This design was run with a modified .lib file in place of the original IHP SG13G2 PDK's. Gate delays, capacitances and power were changed (see the excerpt below), so these are not the results of the original IHP SG13G2. The PDK's .lef, .gds and wire RC files are unchanged.

## src/rtl/imem_loader_pkg.sv

```systemverilog
// Shared definitions for the instruction-memory loader and the fetch/PC logic.
package imem_loader_pkg;

  // Loader control states.
  typedef enum logic [2:0] {
    ST_IDLE   = 3'd0,
    ST_LEN_HI = 3'd1,
    ST_LEN_LO = 3'd2,
    ST_DATA   = 3'd3,
    ST_WRITE  = 3'd4,
    ST_DONE   = 3'd5
  } state_e;

  localparam int BYTES_PER_WORD = 4;

  // The PC logic uses these same values, so load addresses line up with fetches.
  localparam logic [31:0] DEFAULT_BASE_ADDR = 32'd4;
  localparam logic [31:0] DEFAULT_STRIDE    = 32'd4;

  // States in which a stream byte may be taken.
  function automatic logic state_accepts(state_e s);
    return (s == ST_LEN_HI) || (s == ST_LEN_LO) || (s == ST_DATA);
  endfunction

  // States that count as a load in progress.
  function automatic logic state_busy(state_e s);
    return state_accepts(s) || (s == ST_WRITE);
  endfunction

endpackage

```

## src/rtl/imem_loader_if.sv

```systemverilog
// Byte stream in and instruction-memory write bus out of the loader.
interface imem_loader_if;
  logic [7:0]  in_data;
  logic        in_valid;
  logic        in_ready;
  logic        wr_en;
  logic [31:0] wr_addr;
  logic [31:0] wr_data;

  // Master: the byte source, which also observes the memory writes.
  modport master (
    output in_data, in_valid,
    input  in_ready, wr_en, wr_addr, wr_data
  );

  // Slave: the loader itself.
  modport slave (
    input  in_data, in_valid,
    output in_ready, wr_en, wr_addr, wr_data
  );
endinterface

```

## src/rtl/imem_word_packer.sv

```systemverilog
// Packs bytes MSB-first into a 32-bit word. word_full is high in the cycle
// whose shift completes the word, so the caller can leave its data state on
// the same edge as the fourth byte.
module imem_word_packer
  import imem_loader_pkg::*;
(
  input  logic        clk,
  input  logic        rst,
  input  logic        clr,
  input  logic        shift_en,
  input  logic [7:0]  in_data,
  output logic [31:0] word,
  output logic        word_full
);

  logic [31:0] word_q;
  logic [1:0]  idx_q;

  // Shift register and byte index; clr drops any partial word.
  always_ff @(posedge clk or posedge rst) begin
    if (rst) begin
      word_q <= '0;
      idx_q  <= '0;
    end else if (clr) begin
      word_q <= '0;
      idx_q  <= '0;
    end else if (shift_en) begin
      word_q <= {word_q[23:0], in_data};
      idx_q  <= idx_q + 2'd1;
    end
  end

  assign word      = word_q;
  assign word_full = shift_en && (idx_q == 2'(BYTES_PER_WORD - 1));

endmodule

```

## src/rtl/imem_loader.sv

```systemverilog
// Receives a length-prefixed byte stream, packs it into instruction words and
// writes them at PC-matching addresses; keeps the CPU in reset until done.
module imem_loader
  import imem_loader_pkg::*;
#(
  parameter logic [31:0] BASE_ADDR = DEFAULT_BASE_ADDR,
  parameter logic [31:0] STRIDE    = DEFAULT_STRIDE,
  parameter int          MAX_WORDS = 7,
  parameter int          CNT_W     = 16
) (
  input  logic             clk,
  input  logic             rst,
  input  logic             start,
  imem_loader_if.slave     bus,
  output logic             cpu_hold,
  output logic             busy,
  output logic             done,
  output logic             err,
  output logic [CNT_W-1:0] words_written
);

  localparam logic [CNT_W-1:0] MAX_N = CNT_W'(MAX_WORDS);

  state_e           state_q, state_d;
  logic [7:0]       len_hi_q;
  logic [CNT_W-1:0] len_q;
  logic [CNT_W-1:0] words_q;
  logic [31:0]      addr_q;
  logic             in_ready_q, busy_q, cpu_hold_q, done_q, err_q, wr_en_q;

  logic             accept;
  logic [CNT_W-1:0] len_rx;
  logic             start_ok;
  logic             pk_clr, pk_shift, pk_full;
  logic [31:0]      pk_word;

  assign accept   = bus.in_valid && in_ready_q;
  assign len_rx   = CNT_W'({len_hi_q, bus.in_data});
  assign start_ok = start && ((state_q == ST_IDLE) || (state_q == ST_DONE));
  assign pk_clr   = (state_q == ST_LEN_LO) && accept;
  assign pk_shift = (state_q == ST_DATA) && accept;

  imem_word_packer u_packer (
    .clk      (clk),
    .rst      (rst),
    .clr      (pk_clr),
    .shift_en (pk_shift),
    .in_data  (bus.in_data),
    .word     (pk_word),
    .word_full(pk_full)
  );

  // Next-state decode.
  always_comb begin
    state_d = state_q;
    case (state_q)
      ST_IDLE, ST_DONE: if (start) state_d = ST_LEN_HI;
      ST_LEN_HI:        if (accept) state_d = ST_LEN_LO;
      ST_LEN_LO: begin
        if (accept) begin
          if (len_rx == '0 || len_rx > MAX_N) state_d = ST_DONE;
          else                                state_d = ST_DATA;
        end
      end
      ST_DATA:          if (pk_full) state_d = ST_WRITE;
      ST_WRITE:         state_d = (words_q + CNT_W'(1) == len_q) ? ST_DONE : ST_DATA;
      default:          state_d = ST_IDLE;
    endcase
  end

  // State, datapath and registered outputs, all decoded from the next state.
  always_ff @(posedge clk or posedge rst) begin
    if (rst) begin
      state_q    <= ST_IDLE;
      len_hi_q   <= '0;
      len_q      <= '0;
      words_q    <= '0;
      addr_q     <= '0;
      in_ready_q <= 1'b0;
      busy_q     <= 1'b0;
      cpu_hold_q <= 1'b1;
      done_q     <= 1'b0;
      err_q      <= 1'b0;
      wr_en_q    <= 1'b0;
    end else begin
      state_q    <= state_d;
      in_ready_q <= state_accepts(state_d);
      busy_q     <= state_busy(state_d);
      cpu_hold_q <= (state_d != ST_DONE);
      done_q     <= (state_d == ST_DONE);
      wr_en_q    <= (state_d == ST_WRITE);
      if (start_ok) begin
        err_q   <= 1'b0;
        words_q <= '0;
      end
      if (state_q == ST_LEN_HI && accept) len_hi_q <= bus.in_data;
      if (state_q == ST_LEN_LO && accept) begin
        len_q  <= len_rx;
        addr_q <= BASE_ADDR;
        if (len_rx > MAX_N) err_q <= 1'b1;
      end
      if (state_q == ST_WRITE) begin
        addr_q  <= addr_q + STRIDE;
        words_q <= words_q + CNT_W'(1);
      end
    end
  end

  // Address and data are forced to zero outside the write strobe.
  assign bus.in_ready  = in_ready_q;
  assign bus.wr_en     = wr_en_q;
  assign bus.wr_addr   = wr_en_q ? addr_q : '0;
  assign bus.wr_data   = wr_en_q ? pk_word : '0;
  assign cpu_hold      = cpu_hold_q;
  assign busy          = busy_q;
  assign done          = done_q;
  assign err           = err_q;
  assign words_written = words_q;

endmodule

```

## src/flat_wrapper.sv

```systemverilog
// flat-port wrapper written by rule: the top's interface ports become plain ports
module imem_loader_flat import imem_loader_pkg::*;
#(
  parameter logic [31:0] BASE_ADDR = DEFAULT_BASE_ADDR,
  parameter logic [31:0] STRIDE    = DEFAULT_STRIDE,
  parameter int          MAX_WORDS = 7,
  parameter int          CNT_W     = 16
)
  (clk, rst, start, cpu_hold, busy, done, err, words_written, bus_in_data, bus_in_valid, bus_in_ready, bus_wr_en, bus_wr_addr, bus_wr_data);
  imem_loader_if bus_i ();
  input  logic clk;
  input  logic rst;
  input  logic start;
  output logic cpu_hold;
  output logic busy;
  output logic done;
  output logic err;
  output logic [CNT_W-1:0] words_written;
  input wire logic [$bits(bus_i.in_data)-1:0] bus_in_data;
  input wire logic [$bits(bus_i.in_valid)-1:0] bus_in_valid;
  output wire logic [$bits(bus_i.in_ready)-1:0] bus_in_ready;
  output wire logic [$bits(bus_i.wr_en)-1:0] bus_wr_en;
  output wire logic [$bits(bus_i.wr_addr)-1:0] bus_wr_addr;
  output wire logic [$bits(bus_i.wr_data)-1:0] bus_wr_data;
  assign bus_i.in_data = bus_in_data;
  assign bus_i.in_valid = bus_in_valid;
  assign bus_in_ready = bus_i.in_ready;
  assign bus_wr_en = bus_i.wr_en;
  assign bus_wr_addr = bus_i.wr_addr;
  assign bus_wr_data = bus_i.wr_data;
  imem_loader #(.BASE_ADDR(BASE_ADDR), .STRIDE(STRIDE), .MAX_WORDS(MAX_WORDS), .CNT_W(CNT_W)) u_core (.clk(clk), .rst(rst), .start(start), .bus(bus_i), .cpu_hold(cpu_hold), .busy(busy), .done(done), .err(err), .words_written(words_written));
endmodule
```

## config.mk

```make
export PLATFORM = ihp-sg13g2
export DESIGN_NAME = imem_loader_flat
export DESIGN_NICKNAME = d
export VERILOG_FILES = /design/src/rtl/imem_loader_pkg.sv /design/src/rtl/imem_loader_if.sv /design/src/rtl/imem_word_packer.sv /design/src/rtl/imem_loader.sv /design/src/flat_wrapper.sv
export SDC_FILE = /design/constraint.sdc
export NUM_CORES = 1
export LEC_CHECK = 0
export BUFFER_PORTS_ARGS = -buffer_cell sg13g2_buf_4
export CAP_MARGIN = 40
export CORE_ASPECT_RATIO = 1.25
export CORE_MARGIN = 24
export CORE_UTILIZATION = 35
export DETAILED_ROUTE_END_ITERATION = 16
export GPL_ROUTABILITY_DRIVEN = 0
export LIB_FILES = /design/modified/sg13g2_stdcell_typ_1p20V_25C.lib
export SYNTH_ARGS = -nofsm -noshare
export SYNTH_HDL_FRONTEND = slang
export SYNTH_HIERARCHICAL = 1
export SYNTH_SLANG_ARGS = --single-unit
```

## constraint.sdc

```tcl
create_clock -name clk -period 3.4 [get_ports clk]
set_input_delay 0.51 -clock clk [delete_from_list [all_inputs] [get_ports clk]]
set_output_delay 0.51 -clock clk [all_outputs]
set_load 0.05 [all_outputs]
```

## ihp-sg13g2_excerpts/config.mk

```make
# Some lines of ihp-sg13g2/config.mk
# The design's config.mk overrides what is set with ?=.
export DONT_USE_CELLS += \
sg13g2_lgcp_1 \
sg13g2_sighold \
sg13g2_slgcp_1 \
sg13g2_dfrbp_2
export IO_PLACER_V ?= Metal2
export IO_PLACER_H ?= Metal3
export CORE_MARGIN ?= 17.5
export PLACE_DENSITY ?= 0.65
export MIN_ROUTING_LAYER    ?= Metal2
export MAX_ROUTING_LAYER    ?= Metal5
```

## ihp-sg13g2_excerpts/tech.lef

```lef
# Some lines of ihp-sg13g2/lef/sg13g2_tech.lef
LAYER Metal1
  TYPE ROUTING ;
  DIRECTION HORIZONTAL ;
  PITCH 0.42 ;
  WIDTH 0.16 ;
END Metal1
LAYER Metal2
  TYPE ROUTING ;
  DIRECTION VERTICAL ;
  PITCH 0.48 ;
  WIDTH 0.20 ;
END Metal2
LAYER Metal3
  TYPE ROUTING ;
  DIRECTION HORIZONTAL ;
  PITCH 0.42 ;
  WIDTH 0.20 ;
END Metal3
LAYER Metal4
  TYPE ROUTING ;
  DIRECTION VERTICAL ;
  PITCH 0.48 ;
  WIDTH 0.20 ;
END Metal4
LAYER Metal5
  TYPE ROUTING ;
  DIRECTION HORIZONTAL ;
  PITCH 0.42 ;
  WIDTH 0.20 ;
END Metal5
# Some lines of ihp-sg13g2/lef/sg13g2_stdcell.lef
SITE CoreSite
  CLASS CORE ;
  SIZE 0.48 BY 3.78 ;
END CoreSite
```

## ihp-sg13g2_excerpts/setRC.tcl

```tcl
# Some lines of ihp-sg13g2/setRC.tcl
# kohm/um and pF/um, for estimates until the routed wires are extracted.
set_layer_rc -layer Metal2 -resistance 2.53519E-03 -capacitance 1.69121E-04
set_layer_rc -layer Metal3 -resistance 1.54329E-03 -capacitance 1.82832E-04
set_layer_rc -layer Metal4 -resistance 6.31424E-04 -capacitance 1.66454E-04
set_layer_rc -layer Metal5 -resistance 6.84051E-04 -capacitance 8.57431E-05
set_wire_rc -signal -resistance 2.07259E-03 -capacitance 1.73072E-04
set_wire_rc -clock -resistance 2.48603E-03 -capacitance 1.44812E-04
```

## ihp-sg13g2_excerpts/modified/cells.lib

```liberty
/* modified .lib: these are not the original PDK's values */
/* Excerpt of the modified library that the flow read. It holds, for a selection of cell families,
   the type with the most total area after synthesis of run 1. It also covers part of the worst
   setup path after synthesis of run 1. Some of that path's arcs have their delay table, with only
   the index points near the path's slews and loads. Further tables are examples, with their first
   few index points only. Everything else is left out. */
/* /design/modified/sg13g2_stdcell_typ_1p20V_25C.lib (modified) */
library (sg13g2_stdcell_typ_1p20V_25C) {
  delay_model : table_lookup;
  capacitive_load_unit (1,pf);
  leakage_power_unit : "1pW";
  time_unit : "1ns";
  voltage_unit : "1V";
  nom_voltage : 1.2;
  power_lut_template (POWER_7x7ds1) {
    variable_1 : input_transition_time;
    variable_2 : total_output_net_capacitance;
  }
  lu_table_template (TIMING_DELAY_7x7ds1) {
    variable_1 : input_net_transition;
    variable_2 : total_output_net_capacitance;
  }
  power_lut_template (passive_POWER_7x1ds1) {
    variable_1 : input_transition_time;
  }
  cell (sg13g2_a21oi_1) {
    area : 9.072;
    cell_leakage_power : 147.675;
    pin (Y) {
      direction : "output";
      function : "!((A1*A2)+B1)";
      max_capacitance : 0.3;
      timing () {
        related_pin : "A2";
        timing_sense : negative_unate;
        timing_type : combinational;
        cell_rise (TIMING_DELAY_7x7ds1) {
          index_1 ("0.0966, 0.174");
          index_2 ("0.001, 0.0234, 0.039");
          values ( \
            "0.0864495, 0.228422, 0.32253", \
            "0.104141, 0.257375, 0.352388" \
          );
        }
      }
    }
    pin (A1) {
      direction : "input";
      capacitance : 0.00286322;
      rise_capacitance : 0.00283662;
      fall_capacitance : 0.00288982;
    }
    pin (A2) {
      direction : "input";
      capacitance : 0.00289702;
      rise_capacitance : 0.00294103;
      fall_capacitance : 0.002853;
    }
    pin (B1) {
      direction : "input";
      capacitance : 0.00273438;
      rise_capacitance : 0.00280136;
      fall_capacitance : 0.0026674;
    }
  }
  cell (sg13g2_and2_1) {
    area : 9.072;
    cell_leakage_power : 247.698;
    pin (X) {
      direction : "output";
      function : "(A*B)";
      max_capacitance : 0.3;
      timing () {
        related_pin : "A";
        timing_sense : positive_unate;
        timing_type : combinational;
        cell_rise (TIMING_DELAY_7x7ds1) {
          index_1 ("0.0186, 0.0966");
          index_2 ("0.001, 0.0234, 0.039");
          values ( \
            "0.0616567, 0.125626, 0.16627", \
            "0.0915931, 0.156468, 0.197041" \
          );
        }
      }
      internal_power () {
        related_pin : "B";
        rise_power (POWER_7x7ds1) {
          index_1 ("0.0186, 0.0966, 0.174");
          index_2 ("0.001, 0.0234");
          values ( \
            "0.0111248, 0.0116978", \
            "0.0107738, 0.0112867", \
            "0.0107099, 0.0111374" \
          );
        }
      }
    }
    pin (A) {
      direction : "input";
      capacitance : 0.00315277;
      rise_capacitance : 0.00315502;
      fall_capacitance : 0.00315052;
    }
    pin (B) {
      direction : "input";
      capacitance : 0.00314479;
      rise_capacitance : 0.00321098;
      fall_capacitance : 0.0030786;
    }
  }
  cell (sg13g2_buf_8) {
    area : 23.5872;
    cell_leakage_power : 1267.62;
    pin (X) {
      direction : "output";
      function : "A";
      max_capacitance : 2.4;
      timing () {
        related_pin : "A";
        timing_sense : positive_unate;
        timing_type : combinational;
        cell_rise (TIMING_DELAY_7x7ds1) {
          index_1 ("0.174, 0.3294");
          index_2 ("0.001, 0.1872");
          values ( \
            "0.196338, 0.322465", \
            "0.255381, 0.388916" \
          );
        }
      }
    }
    pin (A) {
      direction : "input";
      capacitance : 0.00950802;
      rise_capacitance : 0.00966682;
      fall_capacitance : 0.00934922;
    }
  }
  cell (sg13g2_dfrbpq_1) {
    area : 48.9888;
    cell_leakage_power : 1066.98;
    pin (Q) {
      direction : "output";
      function : "IQ";
      max_capacitance : 0.3;
      timing () {
        related_pin : "CLK";
        timing_sense : non_unate;
        timing_type : rising_edge;
        cell_rise (TIMING_DELAY_7x7ds1) {
          index_1 ("0.0186, 0.0966, 0.174");
          index_2 ("0.039, 0.0648, 0.108");
          values ( \
            "0.286062, 0.363681, 0.492787", \
            "0.327385, 0.404618, 0.533808", \
            "0.354965, 0.432186, 0.561336" \
          );
        }
      }
    }
    pin (CLK) {
      direction : "input";
      capacitance : 0.00384986;
      rise_capacitance : 0.0041274;
      fall_capacitance : 0.00352605;
      internal_power () {
        rise_power (passive_POWER_7x1ds1) {
          index_1 ("0.0186, 0.0966, 0.174");
          values ( \
            "0.0141399, 0.0136454, 0.0136792" \
          );
        }
      }
    }
    pin (D) {
      direction : "input";
      capacitance : 0.00197327;
      rise_capacitance : 0.00195925;
      fall_capacitance : 0.00198731;
    }
    pin (RESET_B) {
      direction : "input";
      capacitance : 0.00707046;
      rise_capacitance : 0.00708426;
      fall_capacitance : 0.00705895;
    }
    ff (IQ,IQN) {
      clear : "RESET_B'";
      clocked_on : "CLK";
      next_state : "D";
    }
  }
  cell (sg13g2_inv_1) {
    area : 5.4432;
    cell_leakage_power : 86.3144;
    pin (Y) {
      direction : "output";
      function : "!(A)";
      max_capacitance : 0.3;
      timing () {
        related_pin : "A";
        timing_sense : negative_unate;
        timing_type : combinational;
        cell_rise (TIMING_DELAY_7x7ds1) {
          index_1 ("0.0186, 0.0966");
          index_2 ("0.001, 0.0234, 0.039");
          values ( \
            "0.0195365, 0.0806521, 0.12173", \
            "0.0378417, 0.12101, 0.163725" \
          );
        }
      }
    }
    pin (A) {
      direction : "input";
      capacitance : 0.00344094;
      rise_capacitance : 0.00350304;
      fall_capacitance : 0.00337885;
    }
  }
  cell (sg13g2_mux2_1) {
    area : 18.144;
    cell_leakage_power : 482.824;
    pin (X) {
      direction : "output";
      function : "(!S*A0)+(S*A1)";
      max_capacitance : 0.3;
      timing () {
        related_pin : "A0";
        timing_sense : positive_unate;
        timing_type : combinational;
        cell_rise (TIMING_DELAY_7x7ds1) {
          index_1 ("0.0186, 0.0966, 0.174");
          index_2 ("0.001, 0.0234, 0.039");
          values ( \
            "0.122087, 0.231219, 0.299815", \
            "0.176967, 0.286613, 0.355359", \
            "0.214313, 0.325339, 0.394305" \
          );
        }
      }
    }
    pin (A0) {
      direction : "input";
      capacitance : 0.00336447;
      rise_capacitance : 0.00341584;
      fall_capacitance : 0.00331308;
    }
    pin (A1) {
      direction : "input";
      capacitance : 0.00349038;
      rise_capacitance : 0.00354155;
      fall_capacitance : 0.00343921;
    }
    pin (S) {
      direction : "input";
      capacitance : 0.00611088;
      rise_capacitance : 0.00616687;
      fall_capacitance : 0.00605488;
    }
  }
  cell (sg13g2_nand2_1) {
    area : 7.2576;
    cell_leakage_power : 79.6207;
    pin (Y) {
      direction : "output";
      function : "!(A*B)";
      max_capacitance : 0.3;
    }
    pin (A) {
      direction : "input";
      capacitance : 0.00395372;
      rise_capacitance : 0.00401087;
      fall_capacitance : 0.00389658;
    }
    pin (B) {
      direction : "input";
      capacitance : 0.00408002;
      rise_capacitance : 0.00424156;
      fall_capacitance : 0.00391847;
    }
  }
  cell (sg13g2_nand4_1) {
    area : 10.8864;
    pin (Y) {
      direction : "output";
      function : "!(A*B*C*D)";
      max_capacitance : 0.3;
      timing () {
        related_pin : "C";
        timing_sense : negative_unate;
        timing_type : combinational;
        cell_fall (TIMING_DELAY_7x7ds1) {
          index_1 ("0.0186, 0.0966");
          index_2 ("0.001, 0.0234, 0.039");
          values ( \
            "0.0807735, 0.262256, 0.387213", \
            "0.106937, 0.292844, 0.418227" \
          );
        }
      }
    }
    pin (A) {
      direction : "input";
      capacitance : 0.00393331;
      rise_capacitance : 0.00397638;
      fall_capacitance : 0.00389022;
    }
    pin (B) {
      direction : "input";
      capacitance : 0.00412417;
      rise_capacitance : 0.00425656;
      fall_capacitance : 0.00399176;
    }
    pin (C) {
      direction : "input";
      capacitance : 0.00414983;
      rise_capacitance : 0.00429964;
      fall_capacitance : 0.00400002;
    }
    pin (D) {
      direction : "input";
      capacitance : 0.0041091;
      rise_capacitance : 0.00427614;
      fall_capacitance : 0.00394207;
    }
  }
  cell (sg13g2_nor2_1) {
    area : 7.2576;
    cell_leakage_power : 137.653;
    pin (Y) {
      direction : "output";
      function : "!(A+B)";
      max_capacitance : 0.3;
    }
    pin (A) {
      direction : "input";
      capacitance : 0.00419614;
      rise_capacitance : 0.00415681;
      fall_capacitance : 0.00423547;
    }
    pin (B) {
      direction : "input";
      capacitance : 0.0040283;
      rise_capacitance : 0.00413002;
      fall_capacitance : 0.00392657;
    }
  }
  cell (sg13g2_nor3_1) {
    area : 9.072;
    pin (Y) {
      direction : "output";
      function : "!(A+B+C)";
      max_capacitance : 0.3;
      timing () {
        related_pin : "B";
        timing_sense : negative_unate;
        timing_type : combinational;
        cell_rise (TIMING_DELAY_7x7ds1) {
          index_1 ("0.3294, 0.6408, 1.263");
          index_2 ("0.001, 0.0234, 0.039");
          values ( \
            "0.177477, 0.499051, 0.686027", \
            "0.214525, 0.611614, 0.817801", \
            "0.270816, 0.780811, 1.02691" \
          );
        }
      }
    }
    pin (A) {
      direction : "input";
      capacitance : 0.00415515;
      rise_capacitance : 0.00409878;
      fall_capacitance : 0.00421151;
    }
    pin (B) {
      direction : "input";
      capacitance : 0.00417072;
      rise_capacitance : 0.00415746;
      fall_capacitance : 0.00418399;
    }
    pin (C) {
      direction : "input";
      capacitance : 0.00400029;
      rise_capacitance : 0.00410713;
      fall_capacitance : 0.00389345;
    }
  }
  cell (sg13g2_o21ai_1) {
    area : 9.072;
    cell_leakage_power : 138.038;
    pin (Y) {
      direction : "output";
      function : "!((A1+A2)*B1)";
      max_capacitance : 0.3;
      timing () {
        related_pin : "A1";
        timing_sense : negative_unate;
        timing_type : combinational;
        cell_rise (TIMING_DELAY_7x7ds1) {
          index_1 ("0.0186, 0.0966, 0.174");
          index_2 ("0.001, 0.0234, 0.039");
          values ( \
            "0.078873, 0.26388, 0.390561", \
            "0.112511, 0.302118, 0.429133", \
            "0.134383, 0.334843, 0.462323" \
          );
        }
      }
      internal_power () {
        related_pin : "B1";
        rise_power (POWER_7x7ds1) {
          index_1 ("0.0186, 0.0966");
          index_2 ("0.001, 0.0234, 0.039");
          values ( \
            "0.0017434, 0.00227209, 0.00226424", \
            "0.00158552, 0.00202911, 0.00206923" \
          );
        }
      }
    }
    pin (A1) {
      direction : "input";
      capacitance : 0.00323669;
      rise_capacitance : 0.00332561;
      fall_capacitance : 0.00314776;
    }
    pin (A2) {
      direction : "input";
      capacitance : 0.00320698;
      rise_capacitance : 0.00338644;
      fall_capacitance : 0.00302751;
    }
    pin (B1) {
      direction : "input";
      capacitance : 0.00308124;
      rise_capacitance : 0.00316764;
      fall_capacitance : 0.00299485;
    }
  }
  cell (sg13g2_or2_1) {
    area : 9.072;
    cell_leakage_power : 120.64;
    pin (X) {
      direction : "output";
      function : "(A+B)";
      max_capacitance : 0.3;
      timing () {
        related_pin : "A";
        timing_sense : positive_unate;
        timing_type : combinational;
        cell_rise (TIMING_DELAY_7x7ds1) {
          index_1 ("0.0186, 0.0966");
          index_2 ("0.001, 0.0234, 0.039");
          values ( \
            "0.0738404, 0.160267, 0.217164", \
            "0.122525, 0.209637, 0.266603" \
          );
        }
      }
    }
    pin (A) {
      direction : "input";
      capacitance : 0.00320937;
      rise_capacitance : 0.00319709;
      fall_capacitance : 0.00322165;
    }
    pin (B) {
      direction : "input";
      capacitance : 0.00298626;
      rise_capacitance : 0.00305365;
      fall_capacitance : 0.00291885;
    }
  }
  cell (sg13g2_tielo) {
    area : 7.2576;
    cell_leakage_power : 116.274;
    pin (L_LO) {
      direction : "output";
      function : "0";
    }
  }
  cell (sg13g2_xnor2_1) {
    area : 14.5152;
    cell_leakage_power : 282.412;
    pin (Y) {
      direction : "output";
      function : "!(A^B)";
      max_capacitance : 0.3;
      timing () {
        related_pin : "A";
        timing_sense : non_unate;
        timing_type : combinational;
        cell_fall (TIMING_DELAY_7x7ds1) {
          index_1 ("0.3294, 0.6408");
          index_2 ("0.001, 0.0234");
          values ( \
            "0.152354, 0.331466", \
            "0.194546, 0.434969" \
          );
        }
      }
    }
    pin (A) {
      direction : "input";
      capacitance : 0.00550935;
      rise_capacitance : 0.00554188;
      fall_capacitance : 0.00547683;
    }
    pin (B) {
      direction : "input";
      capacitance : 0.00498654;
      rise_capacitance : 0.00500742;
      fall_capacitance : 0.00496567;
    }
  }
}
```

The following results are with the modified .lib, not the original.
Word level (Yosys, flattened, before mapping)
Cells that the tools add are included.
Operators by class
  shift-type cells: 0
  equality and inequality tests: 13
  multipliers: 0
  divide/modulo/power cells: 0
  reductions and logical operators: 17
  multiplexer cells: 20
  bitwise logic cells: 0
  order comparisons: 1
  add/subtract/negate cells: 3
Operators by type and width (count)
  32-bit two-way mux: 6
  32-bit by 3-bit adder with 32-bit output (second input constant): 1
  16-bit two-way mux: 2
  3-bit two-way mux: 6
  16-bit by 1-bit adder with 16-bit output (second input constant): 1
  16-bit == test: 1
  16-bit by 3-bit greater-than comparator with 1-bit output (second input constant): 1
  16-bit zero test: 1
  3-bit one-hot mux with 5 select lines: 1
  3-bit by 2-bit == test with 1-bit output (second input constant): 4
  3-bit == test (second input constant): 4
  3-bit by 1-bit == test with 1-bit output (second input constant): 2
  1-bit logical AND: 6
  2-bit nonzero test: 3
  1-bit logical OR: 5
  2-bit two-way mux: 2
  3-bit zero test: 1
  1-bit two-way mux: 3
  3-bit inequality test (second input constant): 1
  2-bit by 1-bit adder with 2-bit output (second input constant): 1
  2-bit == test (second input constant): 1
  2-bit OR reduction: 1
Storage, ports and cells
  memories kept: 0
  latch bits: 0
  memory bits (read-only): 0
  input bits: 12
  memory bits (writable): 0
  bits in registers: 115

Depth between registers and ports, before layout
Gate-level depths: netlist of run 1.
  depth after elaboration: 9
  mapped depth: 14

By module
Netlist of run 1, hierarchy kept.
Modules (own cells, without submodules)
  imem_loader: cells an instance 558, area each 8698.0 um2, times used 1
  imem_word_packer: cells an instance 150, area each 2768.8 um2, times used 1

Worst setup path after synthesis of run 1
Ideal clock, no wire load.
  path kind: reg-to-reg
  start point: reg u_core.words_q[3] (netlist: u_core/words_written[3])
  end point: reg u_core.busy_q (netlist: u_core/busy)
  required time: 3251 ps
  data arrival time: 2103 ps
  setup time: 149 ps
  path buffers: 1
  clock period less this slack: 2252 ps
  cell stages (with the launch flop): 9
  slack: 1148 ps
  cells stage by stage: dfrbpq_1 -> buf_8 -> nand4_1 -> nor3_1 -> xnor2_1 -> a221oi_1 -> nand4_1 -> a21oi_1 -> nand4_1
Between the ends
  cells in the longest elaborated chain, start to end: 8
  elaborated cells on any way between the ends: 11
RTL lines
  start, declared: line imem_loader.sv:27  | logic [CNT_W-1:0] words_q;
  start signal, assigned: line imem_loader.sv:104  | words_q <= words_q + CNT_W'(1);
  16-bit by 1-bit adder with 16-bit output *: line imem_loader.sv:66  | ST_WRITE: state_d = (words_q + CNT_W'(1) == len_q) ? ST_DONE : ST_DATA;
  16-bit == test *: line imem_loader.sv:66
  3-bit two-way mux *: line imem_loader.sv:66
  3-bit one-hot mux with 5 select lines *: line imem_loader.sv:56  | case (state_q)
  3-bit by 1-bit == test with 1-bit output / 3-bit by 2-bit == test with 1-bit output (equally long branches): line imem_loader_pkg.sv:22  | return (s == ST_LEN_HI) || (s == ST_LEN_LO) || (s == ST_DATA);
  1-bit logical OR (2 in series): line imem_loader_pkg.sv:22
  1-bit logical OR *: line imem_loader_pkg.sv:27  | return state_accepts(s) || (s == ST_WRITE);
  end signal, assigned: line imem_loader.sv:88  | busy_q <= state_busy(state_d);
  end, declared: line imem_loader.sv:29  | logic in_ready_q, busy_q, cpu_hold_q, done_q, err_q, wr_en_q;
Every way passes the cells marked *; elsewhere a longest branch is shown, timed or not.
A chain may end at the register's enable or synchronous reset.

Worst setup path after layout of run 1
  start point: reg u_core.wr_en_q (netlist: u_core/bus.wr_en)
  end point: out bus_wr_addr[5]
Between the ends
  cells in the longest elaborated chain, start to end: 1
RTL lines
  start, declared: line imem_loader.sv:29
  start signal, assigned: line imem_loader.sv:91  | wr_en_q <= (state_d == ST_WRITE);
  32-bit two-way mux: line imem_loader.sv:112  | assign bus.wr_addr = wr_en_q ? addr_q : '0;
  end, declared: line flat_wrapper.sv:23  | output wire logic [$bits(bus_i.wr_addr)-1:0] bus_wr_addr;
Every way passes these cells.

Use of the excerpt's cells after synthesis of run 1
Instances and area
  dfrbpq_1: count 113, total area 5535.7 um2
  o21ai_1: count 76, total area 689.5 um2
  and2_1: count 71, total area 644.1 um2
  nand2_1: count 78, total area 566.1 um2
  mux2_1: count 27, total area 489.9 um2
  a21oi_1: count 52, total area 471.7 um2
  buf_8: count 15, total area 353.8 um2
  nor2_1: count 34, total area 246.8 um2
  xnor2_1: count 15, total area 217.7 um2
  nand4_1: count 14, total area 152.4 um2
  nor3_1: count 14, total area 127.0 um2
  inv_1: count 19, total area 103.4 um2
  or2_1: count 4, total area 36.3 um2
  tielo: count 1, total area 7.3 um2
  types not in the excerpt (21): count 175, total area 1825.0 um2
  total: count 708, total area 11466.7 um2

Cell delays on the worst setup path before layout of run 1
Ideal clock, no wire load.
Start of the path
  path kind: reg-to-reg
  clock arrival at the launching flip-flop: 0.0000 ns
Arcs
  dfrbpq_1: pins CLK to Q, edge in and out rise to rise, input transition 0.0000 ns, load 0.0597 pF, arc delay 0.3385 ns
  buf_8: pins A to X, edge in and out rise to rise, input transition 0.2683 ns, load 0.0310 pF, arc delay 0.2532 ns
  nand4_1: pins C to Y, edge in and out rise to fall, input transition 0.0665 ns, load 0.0277 pF, arc delay 0.3157 ns
  nor3_1: pins B to Y, edge in and out fall to rise, input transition 0.3354 ns, load 0.0214 pF, arc delay 0.4721 ns
  xnor2_1: pins A to Y, edge in and out rise to fall, input transition 0.4440 ns, load 0.0026 pF, arc delay 0.1826 ns
  a221oi_1: pins C1 to Y, edge in and out fall to rise, input transition 0.1029 ns, load 0.0040 pF, arc delay 0.1183 ns
  nand4_1: pins A to Y, edge in and out rise to fall, input transition 0.1255 ns, load 0.0060 pF, arc delay 0.1356 ns
  a21oi_1: pins A2 to Y, edge in and out fall to rise, input transition 0.1192 ns, load 0.0128 pF, arc delay 0.1679 ns
  nand4_1: pins B to Y, edge in and out rise to fall, input transition 0.1427 ns, load 0.0020 pF, arc delay 0.1188 ns
End of the path
  data arrival time: 2.1028 ns
  required time: 3.2507 ns
  slack: 1.1479 ns

The following results are with the modified .lib, not the original.
==> impl_metrics.json, run 1 <==
{
  "drcViolationCount": 0,
  "grt_pass1_vias": 5376,
  "core_um2": 31800,
  "violations": "fanout limit",
  "postCtsSetupBuffers": 0,
  "setup_viol": 0,
  "firstDrtPassIters": 4,
  "slowest_delay_ps": 340,
  "r2r_slack_ps": 890,
  "outcome": "finished, violations left",
  "arrival_ps": 2280,
  "relSlewSlack_pct": 71.8,
  "numPortBuffers": 95,
  "wl_per_cell_um": 26.1,
  "worstSetupStartpointType": "flip-flop",
  "yosysWarnings": 5,
  "fmax_mhz": 358,
  "hold_violations": 0,
  "numCtsBuffers": 49,
  "cp_max_fo": 8,
  "ys_seq_area_share_pct": 48.3,
  "diodes": 0,
  "required_ps": 2890,
  "h-tree-depth": 5,
  "synthCells": 708,
  "period_needed_ps": 2790,
  "crit_path_end": "bus_wr_addr[5]",
  "fillCellCount": 1907,
  "nets": 886,
  "end_kind": "output port",
  "cts_root_buffer": "buf_8",
  "max-vdd-ir-drop_mv": 5.97,
  "worstReg2RegEnd": "u_core/addr_q[26]$_DFFE_PP0P_",
  "die-area_um2": 52600,
  "vias_per_cell": 5.98,
  "grt_max_degree": 17,
  "rows": 52,
  "clk_pin_slew_worst_paths_ps": 40,
  "fin_setup_tns_ps": 0,
  "setup_ws_ps": 608,
  "drv_fanout": 1,
  "die_h_um": 250,
  "crit_type": "reg2out",
  "rr_startpoint": "u_core/addr_q[2]$_DFFE_PP0P_",
  "clk_path_buf_depth": 3,
  "pin_count": 98,
  "leakagePower_nw": 2340,
  "fp.dieW_um": 210,
  "clock_latency_ps": 700,
  "cts.sinks": 113,
  "skew_ps": 17.2,
  "worst-r2r-cell-count": 9,
  "rsz0062_at_grt": "no",
  "wl_um": 23200,
  "period_share_pct": 82.1,
  "powerDensity_nw_per_um2": 493,
  "gr-total-overflow": 0,
  "ys_types": 35,
  "detail-route-antenna-nets": 0,
  "grt_pass1_wl_um": 36000,
  "post-place-ws_ps": 794,
  "maxCapViolations": 0,
  "drive_gt1_share_pct": 19.2,
  "worst_hold_slack_ps": 72.7,
  "taps": 0,
  "cp_cell_sequence": "buf_1, buf_2, buf_1, and2_1, buf_4",
  "startpoint": "u_core/bus.wr_en$_DFF_PP0_",
  "slowest_stage": "buf_1",
  "worst_pin_slew_ps": 706,
  "hold_path_class": "in2reg",
  "syn-cell-area_um2": 11500,
  "antenna_found_initial": 0,
  "syn_to_final_growth_pct": 25.7,
  "timing.critical_path.mode_cell": "buf_1",
  "ys_ff_latch": 113,
  "hpwl_um": 17800,
  "drt_first_iter_violations": 211,
  "syn-mean-instance-area_um2": 16.2,
  "start_util_pct": 36.1,
  "grt.total_usage_pct": 5.88,
  "num_vias": 5305,
  "cts_tree": "built",
  "finalMaxSlewViolations": 0
}
==> cell type report <==
type	count	area, µm²	area share [%]
inverters	19	103	0.717
flip-flops and latches	113	5540	38.4
tie cells	2	14.5	0.101
multi-input cells	516	5080	35.2
repair buffers	173	1960	13.6
clock buffers	64	1720	11.9
==> worst max-delay path, delay by kind of cell (launching register included) <==
kind / cells / cell delay, ps
buffers and inverters: 4 / 1150
flip-flops: 1 / 290
AND/OR/NAND/NOR: 1 / 140
==> routing by layer <==
| layer | global-route usage (%) | up-vias | wire, µm |
|---|---|---|---|
| Metal3 | 9.99 | 73 | 11100 |
| Metal1 | - | 2828 | - |
| Metal2 | 13.9 | 2404 | 11700 |
| Metal5 | 0 | - | 0 |
| Metal4 | 0.0672 | 0 | 354 |
==> cells in the final DEF, fill, tap and decap left out, drive strengths merged, types with 6 or more instances in the layout <==
master  synthesis  routed
xor2            7       7
nand4          14      14
inv            19      19
a22oi           7       7
nor2           35      35
a221oi          6       6
dfrbpq        113     113
nor2b           9       9
nor3           16      16
o21ai          76      76
buf            59     236
nand2          79      79
nand2b         42      42
nand3          23      23
xnor2          15      15
a21o            7       7
and2           71      71
a21oi          52      52
and3            6       6
and4            8       8
mux2           27      27
==> timing repair <==
item,4_1_cts,5_1_grt
hold buffers,0,1
resized for setup,0,0
hold endpoints to repair,0,1
==> cells in the mapped netlist (all sizes together) <==
library cell,count,area share (%)
dfrbpq,113,48
nand2,79,5.0
o21ai,76,6.0
and2,71,5.6
buf,59,6.5
a21oi,52,4.1
nand2b,42,3.3
nor2,35,2.2
mux2,27,4.3
nand3,23,1.8
inv,19,0.90
nor3,16,1.4
xnor2,15,1.9
nand4,14,1.3
nor2b,9,0.71
and4,8,1.0
a21o,7,0.78
a22oi,7,0.66
xor2,7,0.89
a221oi,6,0.76
and3,6,0.66
nand3b,5,0.55
nor4,5,0.66
or2,4,0.32
or3,1,0.11
or4,1,0.13
tielo,1,0.063
==> flip-flops by register name (all words and copies together), names as in the netlist <==
signal	flops
u_core/addr_q	30
u_core/bus.in_ready	1
u_core/bus.wr_en	1
u_core/busy	1
u_core/cpu_hold	1
u_core/done	1
u_core/err	1
u_core/len_hi_q	8
u_core/len_q	16
u_core/state_q	3
u_core/u_packer/idx_q	2
u_core/u_packer/word	32
u_core/words_written	16
==> stage by stage <==
stage / cell area [µm²] / std cells / utilization, % / total power, W
2_1_floorplan: 11500 / 709 / - / 0.00422
3_3_place_gp: 12700 / 822 / 39.9 / 0.00440
3_5_place_dp: 12700 / 822 / 39.9 / 0.00442
4_1_cts: 14400 / 886 / 45.3 / 0.00714
5_1_grt: 14400 / 887 / 45.3 / 0.00736
6_report: 14400 / 887 / 45.3 / 0.00711
==> worst min-delay path by stage <==
stage,end,slack (ps),cells past startpoint,from
finish,u_core/u_packer/word[2]$_DFFE_PP0P_,70,3,bus_in_data[2]
floorplan,u_core/u_packer/word[30]$_DFFE_PP0P_,310,2,u_core/u_packer/word[30]$_DFFE_PP0P_
detailed placement,u_core/u_packer/word[24]$_DFFE_PP0P_,330,2,u_core/u_packer/word[24]$_DFFE_PP0P_
CTS,u_core/u_packer/word[2]$_DFFE_PP0P_,50,3,bus_in_data[2]
global placement,u_core/u_packer/word[24]$_DFFE_PP0P_,330,2,u_core/u_packer/word[24]$_DFFE_PP0P_
global route,u_core/u_packer/word[5]$_DFFE_PP0P_,50,3,bus_in_data[5]
==> power by group <==
| group | internal, W | switching (W) | total [W] |
|---|---|---|---|
| Clock | 0.00209 | 0.000634 | 0.00272 |
| Sequential | 0.00309 | 0.000317 | 0.00341 |
| Combinational | 0.000489 | 0.000484 | 0.000973 |
| Total | 0.00567 | 0.00143 | 0.00711 |
==> cells by family (layout without fill, tap and decap cells) <==
| group | after synthesis | count (layout) | synth area share (%) |
|---|---|---|---|
| AOI/OAI and AO/OA | 148 | 148 | 12.3 |
| buffers and inverters | 78 | 256 | 7.36 |
| xor gates and xnor gates | 22 | 22 | 2.78 |
| other | 1 | 2 | 0.0633 |
| and+or+nand+nor | 319 | 319 | 24.9 |
| muxes | 27 | 27 | 4.27 |
| DFF | 113 | 113 | 48.3 |
Power figures use the tool's default switching activity.
==> inputs of run 2 (changes only) <==
==> constraint.sdc (replaced) <==
create_clock -name clk -period 2.26 [get_ports clk]
set_input_delay 0.339 -clock clk [delete_from_list [all_inputs] [get_ports clk]]
set_output_delay 0.339 -clock clk [all_outputs]
set_load 0.05 [all_outputs]
The following results are with the modified .lib, not the original.
==> impl_metrics.json, run 2 (same netlist as run 1, synthesis figures left out) <==
{
  "core_um2": 31800,
  "grt_max_degree": 17,
  "largest_reg_flops": 32,
  "fp.dieW_um": 210,
  "final_cell_area_um2": 14900,
  "gr-total-overflow": 0,
  "hpwl_um": 18200,
  "wl_um": 23600,
  "outcome": "finished, violations left",
  "postCtsSetupBuffers": 0,
  "crit_type": "reg2reg",
  "start_util_pct": 36.1,
  "h-tree-depth": 5,
  "fmax_mhz": 478,
  "worst_pin_slew_ps": 528,
  "grt_pass1_wl_um": 37500,
  "taps": 0,
  "syn_to_final_growth_pct": 29.7,
  "clk_path_buf_depth": 3,
  "hold_violations": 0,
  "setup_viol": 0,
  "leakagePower_nw": 2300,
  "violations": "fanout limit",
  "firstDrtPassIters": 4,
  "post-place-cells": 849,
  "max-vdd-ir-drop_mv": 10.4,
  "nets": 922,
  "diodes": 0,
  "cts.sinks": 113,
  "clk_pin_slew_worst_paths_ps": 40,
  "wl_per_cell_um": 25.6,
  "grt.total_usage_pct": 6.08,
  "hold_path_class": "in2reg",
  "antenna_found_initial": 0,
  "mostFrequentLayoutCells": "112 x buf_4, 112 x dfrbpq_1, 78 x nand2_1",
  "arrival_ps": 2650,
  "maxCapViolations": 0,
  "drive_gt1_share_pct": 21.0,
  "pin_count": 98,
  "numCtsBuffers": 49,
  "die-area_um2": 52600,
  "vias_per_cell": 5.89,
  "period_share_pct": 92.6,
  "clock_latency_ps": 700,
  "numPortBuffers": 95,
  "fin_setup_tns_ps": 0,
  "fin_cells": 923,
  "cts_root_buffer": "buf_8",
  "rsz0062_at_grt": "no",
  "rows": 52,
  "powerDensity_nw_per_um2": 724,
  "end_kind": "flip-flop",
  "placed_cell_area_um2": 13000,
  "skew_ps": 9.60,
  "relSlewSlack_pct": 78.9,
  "drt_first_iter_violations": 277,
  "finalMaxSlewViolations": 0,
  "period_needed_ps": 2090,
  "detail-route-antenna-nets": 0,
  "cts_tree": "built",
  "drcViolationCount": 0,
  "num_vias": 5435,
  "cp_max_fo": 6,
  "die_h_um": 250,
  "worstSetupStartpointType": "flip-flop",
  "drv_fanout": 1,
  "grt_pass1_vias": 5678,
  "required_ps": 2820
}
## run 2: final cells by class
| cell class | count | area, µm² |
|---|---|---|
| multi-input combinational | 516 | 5080 |
| clock buffer | 64 | 1720 |
| timing repair buffer | 209 | 2410 |
| fill | 1876 | 16900 |
| inverter | 19 | 105 |
| tie | 2 | 14.5 |
| sequential | 113 | 5540 |
## run 2: worst paths after layout
| check | start | endpoint | slack, ps | cells past startpoint |
|---|---|---|---|---|
| max in group asynchronous | rst | u_core/words_written[7]$_DFFE_PP0P_ | 740 | 5 |
| min reg2reg | u_core/u_packer/word[30]$_DFFE_PP0P_ | u_core/u_packer/word[30]$_DFFE_PP0P_ | 330 | 2 |
| min in group asynchronous | rst | u_core/err$_DFF_PP0_ | 610 | 3 |
| max reg2reg | u_core/words_written[3]$_DFFE_PP0P_ | u_core/busy$_DFF_PP0_ | 170 | 7 |
| max | u_core/words_written[3]$_DFFE_PP0P_ | u_core/busy$_DFF_PP0_ | 170 | 7 |
| min | bus_in_valid | u_core/bus.wr_en$_DFF_PP0_ | 270 | 6 |
## run 2: per-layer routing
layer	vias up	wire (µm)	GRT usage, %
Metal5	-	19	0
Metal4	4	316	0
Metal3	76	11400	10.5
Metal2	2449	11900	14.2
Metal1	2906	-	-
## run 2: per-stage QoR
stage                     hold slack (ps)  power [W]  worst slack (ps)  utilization (%)
final                                 271     0.0108               167             46.8
after global routing                  305     0.0112              17.9             46.8
after CTS                             261     0.0108              8.81             46.7
after detailed placement              328    0.00672               148             40.8
after global placement                326    0.00669               221             40.8
after floorplan                       309    0.00634              7.90                -
## run 2: critical path, stage by stage, from the launching register on
cell and delay [ps]:
dfrbpq_1 270, nand4_1 390, nor3_1 350, xnor2_1 180
a221oi_1 130, nand4_1 250, a21oi_1 230, nand4_1 140
## run 2: where the power goes
| group | internal (W) | total, W | switching (W) |
|---|---|---|---|
| combinational | 0.000802 | 0.00155 | 0.000745 |
| clock | 0.00314 | 0.00410 | 0.000953 |
| sequential | 0.00465 | 0.00513 | 0.000475 |
| total | 0.00860 | 0.0108 | 0.00217 |
## run 2: timing repair
action | 4_1_cts | 5_1_grt
gates resized for setup | 3 | 4
hold buffers | 10 | 0
hold endpoints to repair | 27 | 0
endpoints found under the setup margin | 23 | 29
==> inputs of run 3 (changes only) <==
==> constraint.sdc (replaced) <==
create_clock -name clk -period 2.26 [get_ports clk]
set_input_delay 0.339 -clock clk [delete_from_list [all_inputs] [get_ports clk]]
set_output_delay 0.339 -clock clk [all_outputs]
set_load 0.02 [all_outputs]
The following results are with the modified .lib, not the original.
==> impl_metrics.json, run 3 (same netlist as run 1, synthesis figures left out) <==
{
  "crit_type": "reg2reg",
  "clock_latency_ps": 700,
  "cts.sinks": 113,
  "detail-route-antenna-nets": 0,
  "nets": 927,
  "leakagePower_nw": 2290,
  "outcome": "finished, violations left",
  "syn_to_final_growth_pct": 30.1,
  "worst_pin_slew_ps": 493,
  "cts_root_buffer": "buf_8",
  "violations": "fanout limit",
  "fmax_mhz": 484,
  "worstSetupStartpointType": "flip-flop",
  "clk_path_buf_depth": 3,
  "firstDrtPassIters": 4,
  "drive_gt1_share_pct": 20.8,
  "setup_viol": 0,
  "required_ps": 2810,
  "skew_ps": 7.23,
  "fp.dieW_um": 210,
  "placed_cell_area_um2": 13000,
  "grt.total_usage_pct": 6.20,
  "wl_um": 24100,
  "cp_max_fo": 6,
  "pin_count": 98,
  "maxCapViolations": 0,
  "cts_tree": "built",
  "final_util_pct": 46.9,
  "numPortBuffers": 95,
  "rsz0062_at_grt": "no",
  "antenna_found_initial": 0,
  "period_share_pct": 91.5,
  "worst_hold_slack_ps": 267,
  "hpwl_um": 18200,
  "vias_per_cell": 5.86,
  "drv_fanout": 1,
  "final_common_cell": "dfrbpq_1",
  "die-area_um2": 52600,
  "mostFrequentLayoutCells": "112 x dfrbpq_1, 111 x buf_4, 83 x buf_1",
  "wl_per_cell_um": 25.9,
  "start_util_pct": 36.1,
  "relSlewSlack_pct": 80.3,
  "finalPower_w": 0.0107,
  "drt_first_iter_violations": 236,
  "grt_max_degree": 17,
  "h-tree-depth": 5,
  "drcViolationCount": 0,
  "arrival_ps": 2620,
  "powerDensity_nw_per_um2": 719,
  "final_cell_area_um2": 14900,
  "die_h_um": 250,
  "end_kind": "flip-flop",
  "period_needed_ps": 2070,
  "num_vias": 5435,
  "largest_reg_flops": 32,
  "numCtsBuffers": 49,
  "core_um2": 31800,
  "taps": 0,
  "r2r_slack_ps": 190,
  "clk_pin_slew_worst_paths_ps": 50,
  "hold_path_class": "in2reg",
  "hold_violations": 0,
  "rows": 52,
  "grt_pass1_wl_um": 38000,
  "diodes": 0,
  "max-vdd-ir-drop_mv": 15.7,
  "grt_pass1_vias": 5558,
  "gr-total-overflow": 0,
  "finalMaxSlewViolations": 0
}
## run 3: layout make-up
class	instances	area, µm²
Inverter	19	105
Tie cell	2	14.5
Clock buffer	64	1720
Fill cell	1886	16900
Timing Repair Buffer	214	2460
Multi-Input combinational cell	516	5080
Sequential cell	113	5540
## run 3: layer usage
layer	vias up	routed length (µm)	global-route usage (%)
Metal1	2916	-	-
Metal2	2458	12500	15.1
Metal3	61	11200	10.2
Metal4	0	360	0
Metal5	-	0	0
## run 3: what timing repair did
action / in CTS / in global routing
endpoints found under the hold margin: 27 / 0
hold buffers: 10 / 0
setup endpoints to repair: 23 / 29
gates resized for setup: 1 / 6
pin swaps: 0 / 2
setup buffers: 0 / 4
gates cloned: 0 / 0
## run 3: per-stage QoR
step / setup TNS (ps) / cells / setup slack [ps]
6_report: 0 / 928 / 192
5_1_grt: 0 / 928 / 11.2
4_1_cts: -752 / 924 / -52.8
3_5_place_dp: 0 / 850 / 99.1
3_3_place_gp: 0 / 849 / 194
2_1_floorplan: 0 / 709 / 19.3
## run 3: final timing paths
check / endpoint / cells after the start / startpoint
min in group asynchronous: u_core/addr_q[4]$_DFFE_PP0P_ / 3 / rst
setup reg to reg: u_core/addr_q[16]$_DFFE_PP0P_ / 8 / u_core/addr_q[4]$_DFFE_PP0P_
setup / recovery: u_core/addr_q[16]$_DFFE_PP0P_ / 8 / u_core/addr_q[4]$_DFFE_PP0P_
hold / removal: u_core/state_q[1]$_DFF_PP0_ / 6 / bus_in_valid
hold reg to reg: u_core/u_packer/word[30]$_DFFE_PP0P_ / 2 / u_core/u_packer/word[30]$_DFFE_PP0P_
max in group asynchronous: u_core/words_written[7]$_DFFE_PP0P_ / 6 / rst
## run 3: power by group
group          switching (W)  internal [W]  total [W]
Combinational       0.000696      0.000806    0.00150
Sequential          0.000471       0.00465    0.00512
Clock               0.000961       0.00314    0.00410
## run 3: critical path, cell delays in order (launching register included)
cell	delay [ps]
dfrbpq_1	280
and4_1	260
nand4_1	290
buf_1	290
nor2_2	190
and3_1	220
nand3_1	120
xor2_1	160
o21ai_1	120
